**src/rtl/skid_pipe_reg.sv**
```systemverilog
// -----------------------------------------------------------------------------
// skid_pipe_reg
//
// Elastic one-stage pipeline register with a skid slot. The main register (M)
// drives out_data. The skid register (S) catches the word that arrives while
// the downstream stalls. Because of S, in_ready can come straight from a flop
// and carries no combinational path from out_ready. The block also has a
// synchronous flush and a saturating stall counter.
//
// Handshake: a word moves when valid and ready are both high on a rising edge.
// A producer must not drop valid or change data until that edge. Ready may
// change freely and never depends combinationally on valid.
//
// Ports
//   clock        rising-edge clock
//   reset        synchronous active-low reset
//   flush        synchronous flush, discards held words
//   in_valid     upstream word present
//   in_data      upstream word [WIDTH]
//   in_ready     block can accept a word (flop output)
//   out_valid    out_data holds a valid word
//   out_data     head word [WIDTH] (flop output)
//   out_ready    downstream accepts the word
//   occupancy    held words 0..2; this is also the FSM state
//   stall_count  saturating count of out_valid & !out_ready cycles [CNT_WIDTH]
// -----------------------------------------------------------------------------
module skid_pipe_reg #(
  parameter int                 WIDTH       = 32,
  parameter logic [WIDTH-1:0]   RESET_VALUE = '0,
  parameter int                 CNT_WIDTH   = 16
) (
  input  logic                 clock,
  input  logic                 reset,
  input  logic                 flush,
  input  logic                 in_valid,
  input  logic [WIDTH-1:0]     in_data,
  output logic                 in_ready,
  output logic                 out_valid,
  output logic [WIDTH-1:0]     out_data,
  input  logic                 out_ready,
  output logic [1:0]           occupancy,
  output logic [CNT_WIDTH-1:0] stall_count
);

  typedef enum logic [1:0] {
    ST_EMPTY = 2'd0,
    ST_ONE   = 2'd1,
    ST_FULL  = 2'd2
  } state_t;

  state_t               r_state;
  state_t               w_state_nxt;
  logic [WIDTH-1:0]     r_main;
  logic [WIDTH-1:0]     w_main_nxt;
  logic [WIDTH-1:0]     r_skid;
  logic [WIDTH-1:0]     w_skid_nxt;
  logic                 r_in_ready;
  logic [CNT_WIDTH-1:0] r_stall;

  logic w_out_valid;
  logic w_in_fire;
  logic w_out_fire;
  logic w_stall_inc;

  assign w_out_valid = (r_state != ST_EMPTY);
  assign w_in_fire   = in_valid & r_in_ready;
  assign w_out_fire  = w_out_valid & out_ready;
  // Once the counter is all ones it stops counting.
  assign w_stall_inc = w_out_valid & ~out_ready & ~(&r_stall);

  // Next-state and datapath selection.
  always_comb begin
    w_state_nxt = r_state;
    w_main_nxt  = r_main;
    w_skid_nxt  = r_skid;
    if (flush) begin
      // Words are discarded only by the state change. M and S keep stale
      // contents, and an input fire in this cycle is dropped.
      w_state_nxt = ST_EMPTY;
    end else begin
      unique case (r_state)
        ST_EMPTY: begin
          if (w_in_fire) begin
            w_main_nxt  = in_data;
            w_state_nxt = ST_ONE;
          end
        end
        ST_ONE: begin
          if (w_in_fire && w_out_fire) begin
            w_main_nxt = in_data;
          end else if (w_in_fire) begin
            w_skid_nxt  = in_data;
            w_state_nxt = ST_FULL;
          end else if (w_out_fire) begin
            w_state_nxt = ST_EMPTY;
          end
        end
        ST_FULL: begin
          // in_ready is low here, so only the drain can happen.
          if (w_out_fire) begin
            w_main_nxt  = r_skid;
            w_state_nxt = ST_ONE;
          end
        end
        default: begin
          w_state_nxt = ST_EMPTY;
        end
      endcase
    end
  end

  always_ff @(posedge clock) begin
    if (!reset) begin
      r_state    <= ST_EMPTY;
      r_main     <= RESET_VALUE;
      r_skid     <= RESET_VALUE;
      r_in_ready <= 1'b1;
      r_stall    <= '0;
    end else begin
      r_state    <= w_state_nxt;
      r_main     <= w_main_nxt;
      r_skid     <= w_skid_nxt;
      // Register in_ready from the next state so that it is a pure flop.
      r_in_ready <= (w_state_nxt != ST_FULL);
      if (!flush && w_stall_inc) begin
        r_stall <= r_stall + 1'b1;
      end
    end
  end

  assign in_ready    = r_in_ready;
  assign out_valid   = w_out_valid;
  assign out_data    = r_main;
  assign occupancy   = r_state;
  assign stall_count = r_stall;

endmodule

```
**config.mk**
```make
export PLATFORM = ihp-sg13g2
export DESIGN_NAME = skid_pipe_reg
export DESIGN_NICKNAME = d
export VERILOG_FILES = /design/src/rtl/skid_pipe_reg.sv
export SDC_FILE = /design/constraint.sdc
export NUM_CORES = 1
export LEC_CHECK = 0
export BUFFER_PORTS_ARGS = -buffer_cell sg13g2_buf_2
export CORE_ASPECT_RATIO = 0.9
export CORE_MARGIN = 20
export CORE_UTILIZATION = 40
export DETAILED_ROUTE_END_ITERATION = 8
export RECOVER_POWER = 25
export SYNTH_ARGS = -nofsm -noshare
export SYNTH_HDL_FRONTEND = slang
export SYNTH_SLANG_ARGS = --single-unit
```
**constraint.sdc**
```tcl
create_clock -name clock -period 1.5 [get_ports clock]
set_input_delay 0.3 -clock clock [delete_from_list [all_inputs] [get_ports clock]]
set_output_delay 0.3 -clock clock [all_outputs]
set_load 0.005 [all_outputs]
```
==> results of run 1 <==
==> cell families (layout without fill, tap and decap cells) <==
| logic type | count (synthesis) | after routing | share of synthesized area [%] |
|---|---|---|---|
| other | 1 | 83 | 0.0960 |
| AND/OR/NAND/NOR | 154 | 154 | 18.4 |
| XOR/XNOR | 13 | 13 | 2.50 |
| multiplexers | 64 | 64 | 15.4 |
| AO/OA/AOI/OAI | 46 | 46 | 5.62 |
| buffers and inverters | 35 | 171 | 4.25 |
| flip-flops | 83 | 83 | 53.8 |
==> critical path: cells and delay by family, from the launching register on <==
kind                   cells  cell delay (ps)
XOR/XNOR                   1              140
flip-flops                 1              230
AND/OR/NAND/NOR            4              680
buffers and inverters      1              170
==> per-layer routing <==
metal   up-vias  wire (um)
Metal5        -          0
Metal4        0         28
Metal3        6       6280
Metal2     1296       7250
Metal1     1771          -
==> worst max-delay path by stage <==
stage                      endpoint      startpoint  cells after the start
floorplan           stall_count[11]       out_ready                      6
global placement        out_data[2]        in_valid                      8
detailed placement      out_data[1]        in_valid                      8
CTS                 stall_count[14]  stall_count[2]                      6
global route        stall_count[10]    occupancy[0]                      6
finish              stall_count[10]  stall_count[2]                      6
==> sequential cells by signal, summed over array words and instances (netlist names) <==
name / cells
stall_count: 16
out_data: 32
r_skid: 32
in_ready: 1
occupancy: 2
==> through the flow <==
stage	setup WS, ps	total power, mW
2_1_floorplan	350	3.26
3_3_place_gp	179	3.39
3_5_place_dp	135	3.40
4_1_cts	159	5.78
5_1_grt	56.1	5.89
6_report	162	5.72
==> where the power goes <==
| part | switching, mW | total [mW] | internal, mW |
|---|---|---|---|
| sequential | 0.0202 | 3.09 | 3.07 |
| clock | 0.741 | 2.36 | 1.62 |
| combinational | 0.146 | 0.269 | 0.123 |
| total | 0.907 | 5.72 | 4.81 |
==> final cells by class <==
cell class	count	area [um^2]	area share (%)
clock buffers	17	749	7.60
tie cells	83	602	6.11
clock inverters	13	70.8	0.717
flip-flops and latches	83	4070	41.2
multi-input cells	277	3160	32.1
repair buffers	137	1190	12.1
inverters	4	21.8	0.221
==> synthesized netlist by cell type, types with 3 or more instances <==
master    count
dfrbpq_1     83
mux2_1       64
and2_1       49
nand3_1      39
nand2_1      37
o21ai_1      34
buf_1        20
xor2_1       11
a21oi_1      10
buf_2         6
nand4_1       5
inv_1         4
nor3_1        4
and3_1        3
buf_8         3
nand2b_1      3
nor4_1        3
==> impl_metrics.toml, run 1 <==
[run_status]
status = "complete, but fails checks"
violations = "max-fanout violations"

[global_routing]
grt_pass1_vias = 3270
grtUsagemetal3_pct = 9.89
antenna_found_initial = 0
use_metal4_pct = 0
grt_max_degree = 17
grt_most_used_layer = "Metal2"
grt.overflow.total = 0
grt_use_total_pct = 6.02
grt_pass1_wl_mm = 21.5
use_metal2_pct = 14.7

[clocking]
ctsResizeCount = 0
cts_setup_buffers = 0
tritoncts = "built"
cts_buffers = 17
clkLatencyLatePin_ps = 290
cts_num_sinks = 83
cts_hold_buf = 0
path_clk_slew_ps = 30
clock_path_buffers = 2
h-tree-depth = 4
cts_root_buf = "buf_8"

[critical_path]
required_ps = 1670
crit_chain = "and4_2, nand4_1, buf_1, nor4_1, xor2_1, and2_1"
r2r_end = "stall_count[10]"
critPathArrivalTime_ps = 1510
r2r_cells = 6
crit_slowest_cell = "and4_2"
reg2reg_setup_slack_ps = 160
crit_fanout = 8
slowest_delay_ps = 240
timing.rr.start = "stall_count[2]"
start_kind = "register"
crit_type = "register to register"
endpoint_kind = "register"

[timing]
worst_slew_pin_slew_ps = 297
finalSetupViolCount = 0
hold_ws_ps = 213
hold_violations = 0
fin_crit_ps = 1340
rsz0062_at_grt = "false"
post-route-period-util_pct = 89.2
skew_ps = 9.37
slew_viol_final = 0
setup_tns_ps = 0
timing.fmax_mhz = 747
drv_fanout = 1
relSlewSlack_pct = 88.1

[floorplan]
coreArea_mm2 = 0.0180
nWellTaps = 0
rows = 33
io_pins = 89
die_h_um = 170
start_util_pct = 41.9
die_x_um = 185
die-area_mm2 = 0.0315

[route]
vias = 3073
drt-pass1-iter-count = 4
wl_mm = 13.6
vias_per_cell = 5.00
antenna_left = 0
drc = 0
drtIter0Drc = 143
wire_per_inst_um = 22.1

[placement]
place_area_mm2 = 0.00910
io_buffers = 88
gp_congestion = 0.506
place_inst = 584
hpwl_mm = 10.7

[power_and_ir_drop]
ir_worst_vdd_v = 0.0123
p_leak_nw = 569
power_density_mw_per_mm2 = 580

[synth]
synthesis.area_mm2 = 0.00756
synth_area_leaders = "dfrbpq_1 54%, mux2_1 15%, and2_1 5.9%"
yosysSeqAreaShare_pct = 53.8
yosysUniqueCellTypes = 29
synth_top_cell_area_share_pct = 53.8
postSynthAreaPerCell_um2 = 19.1
ys_ff_latch = 83
netlist_instances = 396
synth_top_area_cell = "dfrbpq_1"
yosysWarningCount = 1
synthFlopType = "dfrbpq_1"

[finish]
final_cell_area_mm2 = 0.00986
area_growth_pct = 30.5
fin_nets = 640
drive_above_1_share_pct = 14.8
antenna_cells = 0
final_cell_mix = "83 x dfrbpq_1, 83 x tiehi, 69 x buf_1"
utilization_pct = 54.7
fin_cells = 614
fillers = 1004

[job]
drv_cap = 0

[hold_path]
whs_path_depth = 2
hold_class = "input pin to register"
holdPathEnd = "r_skid[31]"
hp-start = "reset"
(Power assumes the default switching activity.)
==> run 2, diff against run 1 <==
- ABC_AREA: unset -> 1
==> run 2 against run 1 <==
The run ends with max-fanout violations, negative setup slack unresolved. Synthesized cell count is 16% higher. Core utilization rose by 1.2 points. First-iteration DRC count down 15%. Count of clock-buffer cells in the layout rose by 2. Power is 0.86% higher. Register-to-register slack worse by 170 ps. Non-clock buffer count grew 24. Final area about the same. Hold slack worse by 61 ps. Critical path depth up 6. Sequential power hardly changed. Largest cell class unchanged.
==> impl_metrics.toml, run 2 <==
[timing]
worst_slew_pin_slew_ps = 193
setup_ws_ps = -5.01
post-route-period-util_pct = 100
skew_ps = 3.93
rsz0062_at_grt = "true"
fin_crit_ps = 1510
drv_fanout = 1
hold_violations = 0
hold_ws_ps = 153
timing.fmax_mhz = 664
slew_viol_final = 0
setup_tns_ps = -5.01
finalSetupViolCount = 1
relSlewSlack_pct = 92.3

[route]
drtIter0Drc = 121
wire_per_inst_um = 20.4
vias_per_cell = 5.03
drc = 0
antenna_left = 0
vias = 3533
wl_mm = 14.3
drt-pass1-iter-count = 4

[critical_path]
critPathArrivalTime_ps = 1670
cp-endpoint = "stall_count[3]"
cp-startpoint = "stall_count[1]"
required_ps = 1660
crit_fanout = 8
r2r_end = "stall_count[3]"
reg2reg_setup_slack_ps = -5
crit_type = "register to register"
endpoint_kind = "register"
start_kind = "register"
r2r_cells = 12
timing.rr.start = "stall_count[1]"

[synth]
synthesis.area_mm2 = 0.00727
synth_top_area_cell = "dfrbpq_1"
synth_area_leaders = "dfrbpq_1 56%, a21oi_1 13%, o21ai_1 8.5%"
yosysWarningCount = 1
ys_ff_latch = 83
yosysUniqueCellTypes = 22
postSynthAreaPerCell_um2 = 15.8
yosysSeqAreaShare_pct = 55.9
netlist_instances = 459
synth_top_cell_area_share_pct = 55.9
synthFlopType = "dfrbpq_1"
yosysMostFrequentCell = "a21oi_1"
synth_common_cells = "104 x a21oi_1, 83 x dfrbpq_1, 68 x o21ai_1"

[global_routing]
grt_pass1_vias = 3743
grt_max_degree = 17
grt_use_total_pct = 6.47
antenna_found_initial = 0
grt_pass1_wl_mm = 22.9
grt.overflow.total = 0

[clocking]
cts_hold_buf = 0
path_clk_slew_ps = 30
clkLatencyLatePin_ps = 290
tritoncts = "built"
h-tree-depth = 4
clock_path_buffers = 2
cts_num_sinks = 83
cts_buffers = 17
cts_root_buf = "buf_8"

[finish]
final_cell_mix = "102 x a21oi_1, 83 x buf_1, 83 x tiehi"
multi_input_area_mm2 = 0.00269
utilization_pct = 55.9
fillers = 1016
antenna_cells = 0
fin_cells = 702
drive_above_1_share_pct = 17.5
register_area_mm2 = 0.00407
final_common_cell = "a21oi_1"
fin_nets = 726
area_growth_pct = 35.7

[run_status]
status = "complete, but fails checks"
violations = "max-fanout violations, negative setup slack"

[power_and_ir_drop]
p_leak_nw = 536
ir_worst_vdd_v = 0.00745
power.total_mw = 5.77
power_density_mw_per_mm2 = 584

[floorplan]
die-area_mm2 = 0.0306
start_util_pct = 41.2
die_x_um = 182
die_h_um = 168
io_pins = 89
coreArea_mm2 = 0.0177
nWellTaps = 0
rows = 33

[placement]
place_inst = 667
gp_congestion = 0.540
hpwl_mm = 11.0
io_buffers = 88

[job]
drv_cap = 0

[hold_path]
hold_class = "input pin to register"
-- run 2: changes by cell type in the layout (fill, tap and decap cells not counted), moves of 10 or more --
cell     change
a21oi_1     +92
mux2_1      -64
and2_1      -48
nor2_1      +46
inv_1       +42
o21ai_1     +34
nand3_1     -23
nand2_1     -18
buf_1       +14
buf_2       +12
xor2_1      -11
nor2_2      +10
-- run 2: routing by layer --
layer	wire length, um	GRT usage (%)	up-vias
Metal4	115	0	0
Metal5	0	0	-
Metal2	7740	15.9	1511
Metal1	-	-	1990
Metal3	6460	10.6	32
-- run 2: layout make-up --
cell class,instances,share of cell area [%]
Multi-Input combinational cell,295,27.2
Timing Repair Buffer,161,14.2
Tie cell,83,6.10
Clock inverter,13,0.717
Clock buffer,19,7.74
Inverter,48,2.79
Sequential cell,83,41.2
-- run 2: stage by stage --
step                area, um^2  worst slack, ps
floorplan                 7870             -121
global placement          8980             66.1
detailed placement        8990             3.50
CTS                       9830             7.21
global route              9870             -258
finish                    9870            -5.01
-- run 2: how the worst min path moves through the flow --
stage	start	to	slack, ps	depth (start not counted)
floorplan	r_skid[23]	r_skid[23]	270	2
finish	flush	occupancy[0]	150	2
CTS	flush	occupancy[0]	130	2
global route	flush	occupancy[0]	140	2
detailed placement	r_skid[17]	r_skid[17]	280	2
global placement	r_skid[2]	r_skid[2]	280	2
-- run 2: critical path, cell delays in order (launching register included) --
cell and delay (ps):
dfrbpq_2 190, nand2_2 70, nor3_2 80, nand4_1 150, nor3_2 110, nand4_1 160
nor3_2 110, nand3_1 130, buf_2 130, buf_8 90, nand3_1 40, nand2_1 60
nor2_1 70
-- run 2: repair_timing --
item | CTS | global route
gates resized for setup | 1 | 12
endpoints found under the setup margin | 1 | 14
setup buffers | 0 | 3
pin swaps | 0 | 3
endpoints found under the hold margin | 0 | 0
cloned | 0 | 0
-- run 2: cell families (layout without fill, tap and decap cells) --
family	Yosys count	in the layout	synth area share [%]
AOI/OAI and AO/OA	173	173	21.6
xor gates and xnor gates	11	11	2.20
buffers and inverters	80	241	7.53
DFF	83	83	55.9
other	1	83	0.0998
and+or+nand+nor	111	111	12.7
-- run 2: power breakdown --
| part | switching, mW | internal [mW] |
|---|---|---|
| logic | 0.162 | 0.111 |
| registers | 0.0237 | 3.09 |
| clock network | 0.749 | 1.63 |
| total | 0.935 | 4.83 |
==> run 3, diff against run 2 <==
- SKIP_LAST_GASP: unset -> 1
==> run 3 against run 2 <==
The run still ends with max-fanout violations, negative setup slack unresolved. Global-route usage hardly changed. Final cell count up 0.14%. Combinational power about the same. Register-to-register slack lost 30 ps. Clock power is essentially flat. Core utilization increased by 0.062 points. Largest cell class unchanged.
==> impl_metrics.toml, run 3 (synthesized netlist as in run 2, its figures left out) <==
[run_status]
status = "complete, but fails checks"
violations = "max-fanout violations, negative setup slack"

[finish]
final_cell_mix = "102 x a21oi_1, 85 x buf_1, 83 x tiehi"
area_growth_pct = 35.9
final_common_cell = "a21oi_1"
antenna_cells = 0
fillers = 1018
final_cell_area_mm2 = 0.00988
drive_above_1_share_pct = 17.6
fin_nets = 727

[floorplan]
die_x_um = 182
start_util_pct = 41.2
coreArea_mm2 = 0.0177
io_pins = 89
die-area_mm2 = 0.0306
rows = 33
die_h_um = 168
nWellTaps = 0

[job]
drv_cap = 0

[timing]
fin_crit_ps = 1540
setup_ws_ps = -37.4
timing.fmax_mhz = 650
drv_fanout = 1
finalSetupViolCount = 4
hold_ws_ps = 153
worst_slew_pin_slew_ps = 194
rsz0062_at_grt = "true"
skew_ps = 3.94
relSlewSlack_pct = 92.3
post-route-period-util_pct = 102
slew_viol_final = 0
hold_violations = 0

[critical_path]
slowest_delay_ps = 190
required_ps = 1660
critPathArrivalTime_ps = 1700
cp-startpoint = "stall_count[1]"
start_kind = "register"
crit_fanout = 4
endpoint_kind = "register"
crit_chain = "nand2_2, nor3_2, nand4_1, nor3_2, nand4_1, nor3_2, nand3_1, buf_1, nand2_2, buf_8, nand2_2, a21oi_1"
crit_type = "register to register"
crit_slowest_cell = "dfrbpq_2"
timing.rr.start = "stall_count[1]"

[hold_path]
hp-start = "flush"
hold_class = "input pin to register"

[power_and_ir_drop]
p_leak_nw = 535
ir_worst_vdd_v = 0.00745
power_density_mw_per_mm2 = 584

[placement]
gp_congestion = 0.540
hpwl_mm = 11.0
place_area_mm2 = 0.00899
io_buffers = 88

[clocking]
cts_root_buf = "buf_8"
clkLatencyLatePin_ps = 290
h-tree-depth = 4
cts_hold_buf = 0
path_clk_slew_ps = 30
tritoncts = "built"
cts_buffers = 17
cts_num_sinks = 83
clock_path_buffers = 2

[route]
drc = 0
wl_mm = 14.4
drt-pass1-iter-count = 4
vias = 3548
vias_per_cell = 5.05
wire_per_inst_um = 20.4
drtIter0Drc = 150
antenna_left = 0

[global_routing]
grt_pass1_wl_mm = 22.9
antenna_found_initial = 0
grt_max_degree = 17
grt.overflow.total = 0
grt_use_total_pct = 6.47
grt_pass1_vias = 3746
-- run 3: area by class of cell --
| cell class | instances | area [um^2] | area share (%) |
|---|---|---|---|
| clock buffers | 19 | 764 | 7.73 |
| clock inverters | 13 | 70.8 | 0.716 |
| inverters | 48 | 276 | 2.79 |
| multi-input cells | 295 | 2690 | 27.2 |
| flip-flops and latches | 83 | 4070 | 41.2 |
| tie cells | 83 | 602 | 6.09 |
| repair buffers | 162 | 1410 | 14.3 |
-- run 3: path summary, 6_finish.rpt --
path | endpoint | slack, ps | depth (start not counted)
min reg2reg | r_skid[29] | 290 | 2
max reg2reg | stall_count[10] | -40 | 12
max | stall_count[10] | -40 | 12
min | occupancy[0] | 150 | 2
-- run 3: critical path, delay by kind of cell, from the launching register on --
| family | cells | cell delay, ps |
|---|---|---|
| compound gates | 1 | 80 |
| simple gates | 9 | 940 |
| flops | 1 | 190 |
| buf+inv | 2 | 210 |
-- run 3: power by group --
group          internal [mW]  total (mW)  switching, mW
registers               3.09        3.11         0.0237
clock network           1.63        2.38          0.748
logic                  0.112       0.275          0.163
total                   4.83        5.77          0.934
-- run 3: metrics by stage --
step,instances,setup WS [ps],total power [mW],TNS (ps),utilization (%)
2_1_floorplan,541,-121,3.27,-1680,-
3_3_place_gp,666,66.1,3.41,0,50.9
3_5_place_dp,667,3.50,3.42,0,50.9
4_1_cts,699,-13.5,5.83,-13.5,55.6
5_1_grt,703,-221,5.95,-2600,56.0
6_report,703,-37.4,5.77,-82.3,56.0
-- run 3: repair_timing --
item                                    in CTS  in global routing
endpoints found under the setup margin       1                 14
setup buffers                                0                  4
gates resized for setup                      0                 13
pin swaps                                    0                  7
cloned                                       0                  0
hold endpoints to repair                     0                  0
-- run 3: metal layers --
| layer | share of wire, % | routed length, um | vias to the layer above | GRT usage, % |
|---|---|---|---|---|
| Metal4 | 0.72 | 104 | 0 | 0 |
| Metal2 | 54 | 7790 | 1525 | 15.9 |
| Metal3 | 45 | 6470 | 33 | 10.6 |
| Metal1 | - | - | 1990 | - |
| Metal5 | 0 | 0 | - | 0 |
